==> src/rtl/sp1_ff_arb_if.sv <==
// sp1_ff_arb_if: requester/grant/register bundle shared by the arbiter and its driver.
interface sp1_ff_arb_if #(parameter int DW = 32);
    logic [3:0]    req;
    logic [3:0]    lock;
    logic [DW-1:0] d0, d1, d2, d3;
    logic [3:0]    gnt;
    logic [DW-1:0] q;
    logic          locked;
    logic [1:0]    owner;
    modport slave  (input req, lock, d0, d1, d2, d3, output gnt, q, locked, owner);
    modport master (output req, lock, d0, d1, d2, d3, input gnt, q, locked, owner);
endinterface

==> src/rtl/sp1_ff_arb.sv <==
// sp1_ff_arb: round-robin arbiter with per-requester lock, writing a shared register.
module sp1_ff #(parameter int DW = 32) (
    input  logic          clk,
    input  logic          rst,
    input  logic          en,
    input  logic [DW-1:0] d_i,
    output logic [DW-1:0] q_o
);
    always_ff @(posedge clk or posedge rst)
        if (rst) q_o <= '0;
        else if (en) q_o <= d_i;
endmodule

module sp1_ff_arb #(parameter int DW = 32) (
    input logic          clk,
    input logic          rst,
    sp1_ff_arb_if.slave  arb
);
    typedef enum logic {IDLE, LOCKED} state_t;
    state_t        state_q, state_d;
    logic [1:0]    ptr_q, ptr_d, owner_q, owner_d, gi;
    logic [3:0]    rot, pick, gnt;
    logic [DW-1:0] wdata;
    // rotate so ptr sits at bit 0, isolate the lowest set bit, rotate back
    always_comb begin
        rot   = 4'(({arb.req, arb.req}) >> ptr_q);
        pick  = rot & (~rot + 4'd1);
        gnt   = rst ? 4'b0 :
                state_q == LOCKED ? (arb.req[owner_q] ? 4'b1 << owner_q : 4'b0) :
                4'(({pick, pick} << ptr_q) >> 4);
        gi    = gnt[3] ? 2'd3 : gnt[2] ? 2'd2 : gnt[1] ? 2'd1 : 2'd0;
        wdata = gi == 2'd3 ? arb.d3 : gi == 2'd2 ? arb.d2 : gi == 2'd1 ? arb.d1 : arb.d0;
    end
    always_comb begin
        state_d = state_q;
        ptr_d   = ptr_q;
        owner_d = owner_q;
        if (state_q == IDLE) begin
            if (|gnt) begin
                if (arb.lock[gi]) begin
                    state_d = LOCKED;
                    owner_d = gi;
                end else ptr_d = gi + 2'd1;
            end
        end else if (!(arb.req[owner_q] && arb.lock[owner_q])) begin
            state_d = IDLE;
            ptr_d   = owner_q + 2'd1;
        end
    end
    always_ff @(posedge clk or posedge rst)
        if (rst) begin
            state_q <= IDLE;
            ptr_q   <= 2'd0;
            owner_q <= 2'd0;
        end else begin
            state_q <= state_d;
            ptr_q   <= ptr_d;
            owner_q <= owner_d;
        end
    sp1_ff #(.DW(DW)) u_reg (.clk(clk), .rst(rst), .en(|gnt), .d_i(wdata), .q_o(arb.q));
    assign arb.gnt    = gnt;
    assign arb.locked = state_q == LOCKED;
    assign arb.owner  = owner_q;
endmodule

==> src/flat_wrapper.sv <==
// flat-port wrapper written by rule: the top's interface ports become plain ports
module sp1_ff_arb_flat 
#(parameter int DW = 32)
  (clk, rst, arb_req, arb_lock, arb_d0, arb_d1, arb_d2, arb_d3, arb_gnt, arb_q, arb_locked, arb_owner);
  sp1_ff_arb_if #(.DW(DW)) arb_i ();
  input logic clk;
  input logic rst;
  input wire logic [$bits(arb_i.req)-1:0] arb_req;
  input wire logic [$bits(arb_i.lock)-1:0] arb_lock;
  input wire logic [$bits(arb_i.d0)-1:0] arb_d0;
  input wire logic [$bits(arb_i.d1)-1:0] arb_d1;
  input wire logic [$bits(arb_i.d2)-1:0] arb_d2;
  input wire logic [$bits(arb_i.d3)-1:0] arb_d3;
  output wire logic [$bits(arb_i.gnt)-1:0] arb_gnt;
  output wire logic [$bits(arb_i.q)-1:0] arb_q;
  output wire logic [$bits(arb_i.locked)-1:0] arb_locked;
  output wire logic [$bits(arb_i.owner)-1:0] arb_owner;
  assign arb_i.req = arb_req;
  assign arb_i.lock = arb_lock;
  assign arb_i.d0 = arb_d0;
  assign arb_i.d1 = arb_d1;
  assign arb_i.d2 = arb_d2;
  assign arb_i.d3 = arb_d3;
  assign arb_gnt = arb_i.gnt;
  assign arb_q = arb_i.q;
  assign arb_locked = arb_i.locked;
  assign arb_owner = arb_i.owner;
  sp1_ff_arb #(.DW(DW)) u_core (.clk(clk), .rst(rst), .arb(arb_i));
endmodule
==> config.mk <==
export PLATFORM = ihp-sg13g2
export DESIGN_NAME = sp1_ff_arb_flat
export DESIGN_NICKNAME = d
export VERILOG_FILES = /design/src/rtl/sp1_ff_arb_if.sv /design/src/rtl/sp1_ff_arb.sv /design/src/flat_wrapper.sv
export SDC_FILE = /design/constraint.sdc
export NUM_CORES = 1
export LEC_CHECK = 0
export BUFFER_PORTS_ARGS = -buffer_cell sg13g2_buf_2
export CAP_MARGIN = 20
export CORE_MARGIN = 22
export CORE_UTILIZATION = 46
export DETAILED_ROUTE_END_ITERATION = 10
export PLACE_DENSITY = 0.91
export SLEW_MARGIN = 20
export SYNTH_ARGS = -nofsm -noshare
export SYNTH_HDL_FRONTEND = slang
export SYNTH_SLANG_ARGS = --single-unit
==> constraint.sdc <==
create_clock -name clk -period 2.6 [get_ports clk]
set_input_delay 0.52 -clock clk [delete_from_list [all_inputs] [get_ports clk]]
set_output_delay 0.52 -clock clk [all_outputs]
set_load 0.01 [all_outputs]
Word level (Yosys, flattened, before mapping)
Index checks and enable logic that the tools add are counted.
- RAM bits: 0
- word-level logic and storage cells: 48
- memories kept: 0
- ROM bits: 0
- latch bits: 0
- flip-flop bits (word level): 37
- input bits: 138
- reductions and logical operators: 5
- bitwise operators: 3
- shifts and indexed selects: 3
- add/sub/neg operators: 3
- equality and inequality tests: 5
- multiplexer cells: 23
- magnitude comparators: 2
- multipliers: 0
- div/mod/pow operators: 0
- operators by type and width (operator ; number):
    32-bit 2-to-1 mux ; 3
    2-bit 2-to-1 mux ; 6
    4-bit 2-to-1 mux ; 3
    1-bit 2-to-1 mux ; 8
    8-bit by 2-bit left shift with 8-bit output ; 1
    8-bit by 2-bit >> shifter with 4-bit output ; 1
    1-bit binary-select mux with 2-bit select ; 3
    2-bit by 3-bit less-than comparator with 1-bit output (second input constant) ; 2
    3-bit AND reduction ; 2
    2-bit by 1-bit adder with 2-bit output (second input constant) ; 2
    4-bit by 1-bit adder with 4-bit output (second input constant) ; 1
    4-bit AND ; 1
    2-bit equality test (second input constant) ; 2
    4-bit NOT ; 1
    4-bit OR reduction ; 1
    1-bit by 2-bit left shift with 4-bit output (first input constant) ; 1
    2-bit by 1-bit equality test with 1-bit output (second input constant) ; 1
    2-bit by 1-bit inequality test with 1-bit output (second input constant) ; 1
    2-bit inequality test (second input constant) ; 1
    2-bit nonzero test ; 1
    1-bit logical AND ; 1
    1-bit NOT ; 1

Longest topological paths before layout
Gate-level depths: netlist of run 1.
- word-level depth: 15
- mapped depth: 10
- gate-level depth less buffers: 7

Hierarchy
A second synthesis of run 1 with hierarchy kept.
- cell total of the unflattened synthesis: 369
- area, all modules: 5176.3 µm²
- by module, submodules not included (module ; times used ; area each (µm²) ; cells each ; seq. area each (µm²)):
    sp1_ff_arb ; 1 ; 2837.5 ; 300 ; 244.9
    sp1_ff ; 1 ; 2338.8 ; 69 ; 1567.6

Worst setup path after synthesis of run 1
Ideal clock, no wire load.
- kind: input-to-output
- start: input rst
- end: output arb_gnt[2]
- cell stages on the path: 5
- data required time: 2.080 ns
- setup slack: 0.340 ns
- arrival time: 1.740 ns
- path buffers: 1
- path through: inv_1 and4_1 a221oi_1 inv_1 buf_1
- word-level cells in the longest chain between the ends: 1
- ends and longest elaborated chain (element ; line ; source):
    start: declaration ; flat_wrapper.sv:7 ; input logic rst;
    4-bit 2-to-1 mux ; sp1_ff_arb.sv:28 ; gnt = rst ? 4'b0 :
    end: declaration ; flat_wrapper.sv:14 ; output wire logic [$bits(arb_i.gnt)-1:0] arb_gnt;
No other way between the ends.

Worst setup path after layout of run 1
- start: input arb_req[1]
- end: output arb_gnt[2]
- word-level cells in the longest chain between the ends: 7
- elaborated cells between the ends (all ways): 10
- those cells by class: 1 x add/sub; 2 x shift; 5 x mux; 2 x bitwise
- ends and longest elaborated chain (element ; line ; source):
    start: declaration ; flat_wrapper.sv:8 ; input wire logic [$bits(arb_i.req)-1:0] arb_req;
    8-bit by 2-bit >> shifter with 4-bit output ; sp1_ff_arb.sv:26 ; rot = 4'(({arb.req, arb.req}) >> ptr_q);
    4-bit NOT ; sp1_ff_arb.sv:27 ; pick = rot & (~rot + 4'd1);
    4-bit by 1-bit adder with 4-bit output ; sp1_ff_arb.sv:27 ;
    4-bit AND ; sp1_ff_arb.sv:27 ;
    8-bit by 2-bit left shift with 8-bit output ; sp1_ff_arb.sv:30 ; 4'(({pick, pick} << ptr_q) >> 4);
    4-bit 2-to-1 mux (*) ; sp1_ff_arb.sv:29 ; state_q == LOCKED ? (arb.req[owner_q] ? 4'b1 << owner_q : 4'b0) :
    4-bit 2-to-1 mux (*) ; sp1_ff_arb.sv:28 ;
Every way passes the cells marked *; elsewhere a longest branch is shown, timed or not. The select of a mux whose other input is x is not followed.

==> results of run 1 <==
## flip-flops by register name (all words and copies together), names as in the netlist
name / count
u_core.u_reg.q_o: 32
u_core.arb.owner: 2
u_core.ptr_q: 2
u_core.arb.locked: 1
## area by class of cell
type / count / area, um2
fillers: 518 / 3360
multi-input cells: 248 / 2770
repair buffers: 218 / 1910
flip-flops and latches: 37 / 1810
clock buffers: 9 / 131
inverters: 8 / 43.5
clock inverters: 3 / 16.3
## logic make-up after synthesis
kind of cell | after synthesis | share of synthesized area
buf+inv | 33 | 0.0518
mux | 35 | 0.131
flops | 37 | 0.375
compound gates | 93 | 0.218
xor+xnor | 1 | 0.00300
simple gates | 119 | 0.220
## Yosys cell counts
library cell   n  area [um2]
a21o_1         5        63.5
a21oi_1       41         372
a221oi_1      35         508
a22oi_1        2        21.7
and2_1        35         318
and3_1         1        12.7
and4_1         5        72.6
buf_1         11        79.8
buf_2         14         127
dfrbpq_1      37        1810
inv_1          8        43.5
mux2_1        35         635
nand2_1        8        58.1
nand2b_1       4        36.3
nand2b_2       2        29.0
nand3_1       10        90.7
nand3b_1       4        50.8
nand4_1        3        32.7
nor2_1        37         269
nor2b_1        4        36.3
nor3_1         3        27.2
o21ai_1       10        90.7
or2_1          2        18.1
or4_1          1        14.5
xor2_1         1        14.5
## stage by stage
| step | util | std cells |
|---|---|---|
| 2_1_floorplan | - | 318 |
| 3_3_place_gp | 0.651 | 511 |
| 3_5_place_dp | 0.651 | 511 |
| 4_1_cts | 0.665 | 523 |
| 5_1_grt | 0.665 | 523 |
| 6_report | 0.665 | 523 |
## power groups by stage
stage | Sequential (W) | Clock (W) | Combinational, W
6_report | 0.00128 | 0.000263 | 0.00143
5_1_grt | 0.00130 | 0.000289 | 0.00156
4_1_cts | 0.00128 | 0.000270 | 0.00142
3_5_place_dp | 0.00128 | 0 | 0.00142
3_3_place_gp | 0.00128 | 0 | 0.00136
2_1_floorplan | 0.00132 | 0 | 0.000841
## metal layers
metal,up-vias,part of all wire,global-route usage
Metal4,0,0.036,0
Metal3,115,0.43,0.141
Metal2,1498,0.54,0.267
Metal5,-,0,0
Metal1,1612,-,-
## how the worst max path moves through the flow
stage	end	slack, ns
finish	arb_gnt[2]	0.47
global route	arb_gnt[2]	0.41
CTS	arb_gnt[2]	0.49
detailed placement	u_core.u_reg.q_o[19]	0.35
global placement	u_core.u_reg.q_o[11]	0.43
floorplan	arb_gnt[2]	0.34
## worst max-delay path, delay by kind of cell
family	cells	cell delay [ns]
simple gates	2	0.20
buf+inv	4	0.62
compound gates	1	0.28
==> summary.txt, run 1 <==
Logic synthesis
  – Post-Syn Nets: about 460
  – Mean post-synth cell area: 15.2 um2
  – Yosys reg bits: 37
  – Gate Count Post-Synth: 318
  – Synth cell types: 25
  – Seq/Total Area, Yosys: 0.375
  – Cell Area, Synth: 4830 um2
  – Yosys warning count: 1

Finish
  – Area growth from synthesis to layout: 38.3%
  – Design area: 6680 um2
  – Nets: 660
  – Most frequent cells in the layout: buf_2 (177), a21oi_1 (41), buf_1 (40), nor2_1 (37), dfrbpq_1 (37)
  – Diode count: 0
  – Most common cell after layout, fill and taps aside: buf_2
  – Share of cells above drive strength 1: 0.361

Global route
  – Vias in the first global route: 3190
  – Total track usage: 0.0982
  – Initial antenna violation count: 0
  – First-pass GRT wire length: between 20 and 25 mm
  – Pin count of the biggest net entering global routing: 9
  – Remaining global-route overflow: 0

Timing
  – Worst slew margin: 0.881
  – Final hold slack: 0.308 ns
  – Max-fanout violation count: 0
  – Final period util: 0.821
  – Setup WS post-layout: 0.466 ns
  – Min cycle time layout: between 2 and 2.5 ns
  – Slew Viols, Final: 0
  – Final hold vios: 0
  – Setup violators final: 0
  – Worst Skew: 0.00355 ns
  – Unrepaired setup endpoints after global routing: false
  – Maximum operating frequency: 469 MHz
  – Worst-Margin Slew: 0.298 ns
  – Setup TNS: 0 ns

Critical path
  – Worst Path Required: 2.08 ns
  – Worst Setup SP: arb_req[1]
  – Crit path largest cell delay: 0.28 ns
  – Reg-to-reg setup timing slack: between 0.6 and 0.7 ns
  – FF-to-FF End: u_core.u_reg.q_o[11]
  – Worst-case reg-to-reg path depth: 9
  – CP max FO: 8
  – CP endpoint kind: output port
  – Crit Path Category: in -> out
  – Crit path cell chain: buf_2 > buf_1 > or2_1 > nand2_1 > a221oi_1 > inv_1 > buf_2
  – Worst setup SP type: input pin
  – Top cell by count, worst path: buf_2
  – Highest-delay cell along the critical path: a221oi_1
  – WP data arrival: 1.61 ns
  – Reg-to-reg startpoint: u_core.ptr_q[1]

Min path
  – Hold Crit Start: u_core.u_reg.q_o[10]
  – Endpoint, Worst Hold: u_core.u_reg.q_o[10]
  – Cells on Worst Hold Path: 2
  – Hold/Removal Path Class: reg -> reg

Placed design
  – Placer Congestion: 0.637
  – Final HPWL DP: 13.6 mm
  – Placed inst area: 6540 um2
  – IO Port Bufs: 176
  – Place WS: 0.348 ns

Clocking
  – Worst-Skew Late Latency: 0.22 ns
  – Post-CTS setup buffers: 0
  – CTS tree: done
  – Clock tree sinks: 37
  – Inserted Clock Buffers: 9
  – CTS Buffer Depth: 2
  – # resized after CTS: 0
  – H-tree level count: 3
  – Clk root buf: buf_4
  – CTS Hold Bufs: 0
  – Worst-path clk slew: 0.04 ns

Die
  – Die ar.: 21500 um2
  – Taps Inserted: 0
  – Die height: 147 um
  – Chip Width: 147 um
  – Rows: 26
  – Top-level port count: between 150 and 200
  – Core Box Area: 10000 um2
  – Initial Util: 0.481

Route
  – Vias per cell: 6.17
  – Routed len/inst: approximately 30 um
  – Post-Route WL: around 16 mm
  – Metal4 routed WL: 575 um
  – DR WL Metal3: between 6 and 7 mm
  – Metal2 WL: 8.51 mm
  – Drt initial violations: between 200 and 250
  – Via count: 3225
  – DRC violations left: 0
  – DRT antenna net count: 0
  – Pre-antenna DRT Iters: 4

Power and ir drop
  – Pwr Total: 0.00297 W
  – Clk pwr share: 0.089
  – P_sw: 0.00101 W
  – Combinational Power Share: 0.481
  – Sw frac: 0.339
  – Pleak: 256 nW
  – Maximum vdd drop: 4.64 mV
  – P_int: 0.00196 W
  – Sequential Power Share: 0.430
  – PD cells: around 440 nW/um2

Status
  – Status: complete, no violations

Flow run
  – Max_cap viols: 0
No activity file was read; power rests on OpenSTA's default activity.
==> run 2: changes to the inputs <==
- clock period: 2.6 -> 2.03 ns (I/O delays scaled with it)
==> run 2 against run 1 <==
Net effect: sequential share of layout area is 0.33 points lower; largest cell class unchanged; final area grew 1.2%; sequential power is 29% higher; critical endpoint is now arb_gnt[3]; clock power up 29%; clock skew up 0.0018 ns; die area stayed put.
==> summary.txt, run 2 (same netlist as run 1, synthesis figures left out) <==
Timing
  – Unrepaired setup endpoints after global routing: false
  – Setup violators final: 0 (unchanged)
  – Worst slew margin: 0.894 (+0.0124)
  – Worst-Margin Slew: 0.267 ns (-0.0311 ns)
  – Worst Skew: 0.00537 ns (+0.00182 ns)
  – Final period util: 0.920
  – Setup TNS: 0 ns (unchanged)
  – Slew Viols, Final: 0 (unchanged)
  – Final hold vios: 0 (unchanged)
  – Min cycle time layout: approximately 1.9 ns
  – Max-fanout violation count: 0 (unchanged)
  – Maximum operating frequency: 535 MHz

Min path
  – Cells on Worst Hold Path: 2 (unchanged)
  – Hold Crit Start: u_core.u_reg.q_o[8]
  – Hold/Removal Path Class: reg -> reg
  – Endpoint, Worst Hold: u_core.u_reg.q_o[8]

Die
  – Initial Util: 0.481 (unchanged)
  – Top-level port count: 177 (unchanged)
  – Die ar.: 21500 um2 (unchanged)
  – Core Box Area: 10000 um2 (unchanged)
  – Die height: 147 um (unchanged)
  – Rows: 26 (unchanged)
  – Chip Width: 147 um (unchanged)
  – Taps Inserted: 0 (unchanged)

Finish
  – Final core occ: 0.674 (+0.00831)
  – Number of flip-flops in the largest register: 32 (unchanged)
  – Share of cells above drive strength 1: 0.375 (+0.0141)
  – Diode count: 0 (unchanged)
  – Most frequent cells in the layout: buf_2 (185), a21oi_1 (41), buf_1 (38), nor2_1 (37), dfrbpq_1 (37)
  – Top reg by flops: u_core.u_reg.q_o
  – Most common cell after layout, fill and taps aside: buf_2
  – Nets: 667 (+1.1%)
  – Area growth from synthesis to layout: 40.0%

Global route
  – Total track usage: 0.0982 (unchanged)
  – GRT busiest layer: Metal2
  – Metal3 Resource Use GR: 0.144 (+0.00311)
  – Grt Metal4 use: 0.00431 (+0.00431)
  – Pin count of the biggest net entering global routing: 9 (unchanged)
  – Metal2 Usage GRT: 0.259 (-0.00841)
  – Remaining global-route overflow: 0 (unchanged)
  – Initial antenna violation count: 0 (unchanged)
  – Vias in the first global route: 3198 (+0.25%)
  – First-pass GRT wire length: 23.3 mm (+0.53%)

Clocking
  – Worst-Skew Late Latency: 0.23 ns (about the same)
  – CTS tree: done
  – CTS Hold Bufs: 0 (unchanged)
  – Inserted Clock Buffers: 9 (unchanged)
  – Clock tree sinks: 37 (unchanged)
  – Worst-path clk slew: 0.04 ns (about the same)
  – H-tree level count: 3 (unchanged)
  – Clk root buf: buf_4
  – CTS Buffer Depth: 2 (unchanged)

Critical path
  – Crit Path Category: reg -> out
  – Crit path largest cell delay: 0.24 ns (-0.04 ns)
  – FF-to-FF End: u_core.u_reg.q_o[5]
  – WP data arrival: 1.46 ns (-0.15 ns)
  – Critical path buffers and inverters: 5 (+1)
  – Worst setup SP type: flip-flop
  – CP top delay family: buffers and inverters
  – Worst-case reg-to-reg path depth: 10 (+1)
  – Crit path cell chain: buf_1 > inv_1 > and4_1 > o21ai_1 > inv_1 > buf_2 > buf_2
  – CP max FO: 8 (unchanged)
  – Worst Path Required: 1.62 ns (-0.46 ns)
  – CP endpoint kind: output port
  – Highest-delay cell along the critical path: o21ai_1
  – Reg-to-reg startpoint: u_core.ptr_q[1]
  – Reg-to-reg setup timing slack: 0.23 ns (-0.39 ns)

Status
  – Status: complete, no violations

Route
  – Drt initial violations: 220 (-4.8%)
  – DRT antenna net count: 0 (unchanged)
  – Pre-antenna DRT Iters: 4 (unchanged)
  – DRC violations left: 0 (unchanged)
  – Post-Route WL: 15.9 mm (+0.42%)
  – Via count: 3228 (+0.093%)
  – Vias per cell: 6.09 (-1.2%)
  – Routed len/inst: 30.0 um (-0.90%)

Power and ir drop
  – Pleak: 250 nW (-2.3%)
  – PD cells: 569 nW/um2 (+28%)
  – Pwr Total: 0.00385 W (+30%)
  – Maximum vdd drop: 4.60 mV (-0.75%)

Placed design
  – Final HPWL DP: 13.7 mm (+0.29%)
  – Placer Congestion: 0.634 (-0.52%)
  – IO Port Bufs: 176 (unchanged)

Flow run
  – Max_cap viols: 0 (unchanged)
==> run 2: changes by cell type in the layout (fill, tap and decap cells not counted) <==
cell,change
inv_2,+1
buf_8,+1
buf_1,-2
buf_2,+8
inv_1,-1
==> run 2: timing repair <==
action                                  4_1_cts  5_1_grt
resized for setup                             0        0
endpoints found under the setup margin        0        5
setup buffers                                 0        1
==> run 2: area by class of cell <==
type,count,area [um2]
Fill cell,518,3280
Clock inverter,3,16.3
Multi-Input combinational cell,248,2770
Timing Repair Buffer,225,1990
Inverter,8,45.4
Sequential cell,37,1810
Clock buffer,9,131
==> run 2: routing by layer <==
layer | wire (um) | vias to the layer above | part of all wire
Metal5 | 0 | - | 0
Metal4 | 580 | 0 | 0.036
Metal3 | 6660 | 97 | 0.42
Metal2 | 8660 | 1504 | 0.54
Metal1 | - | 1627 | -
==> run 2: how the worst max path moves through the flow <==
stage | startpoint | end | depth (start not counted)
floorplan | rst | arb_gnt[2] | 5
global placement | arb_req[1] | u_core.u_reg.q_o[14] | 9
detailed placement | arb_req[0] | u_core.u_reg.q_o[5] | 9
CTS | u_core.ptr_q[1] | arb_gnt[2] | 7
global route | u_core.ptr_q[1] | arb_gnt[3] | 7
finish | u_core.ptr_q[1] | arb_gnt[3] | 7
==> run 2: where the power goes <==
group	switching (W)	total [W]	internal, W
sequential	0.000141	0.00165	0.00151
combinational	0.000985	0.00186	0.000877
clock	0.000173	0.000340	0.000167
==> run 2: tightest hold or removal path, delay by kind of cell, from the launching register on <==
kind | cells | cell delay, ns
AND/OR/NAND/NOR | 1 | 0.06
flip-flops | 1 | 0.18
AO/OA/AOI/OAI | 1 | 0.03
==> run 2: metrics by stage <==
step | cells | worst slack (ns) | area (um2) | hold WS [ns]
CTS | 529 | 0.111 | 6760 | 0.310
detailed placement | 517 | 0.0541 | 6610 | 0.295
floorplan | 318 | 0.340 | 4840 | 0.306
global route | 530 | 0.0214 | 6770 | 0.324
finish | 530 | 0.162 | 6770 | 0.307
global placement | 517 | 0.223 | 6610 | 0.290
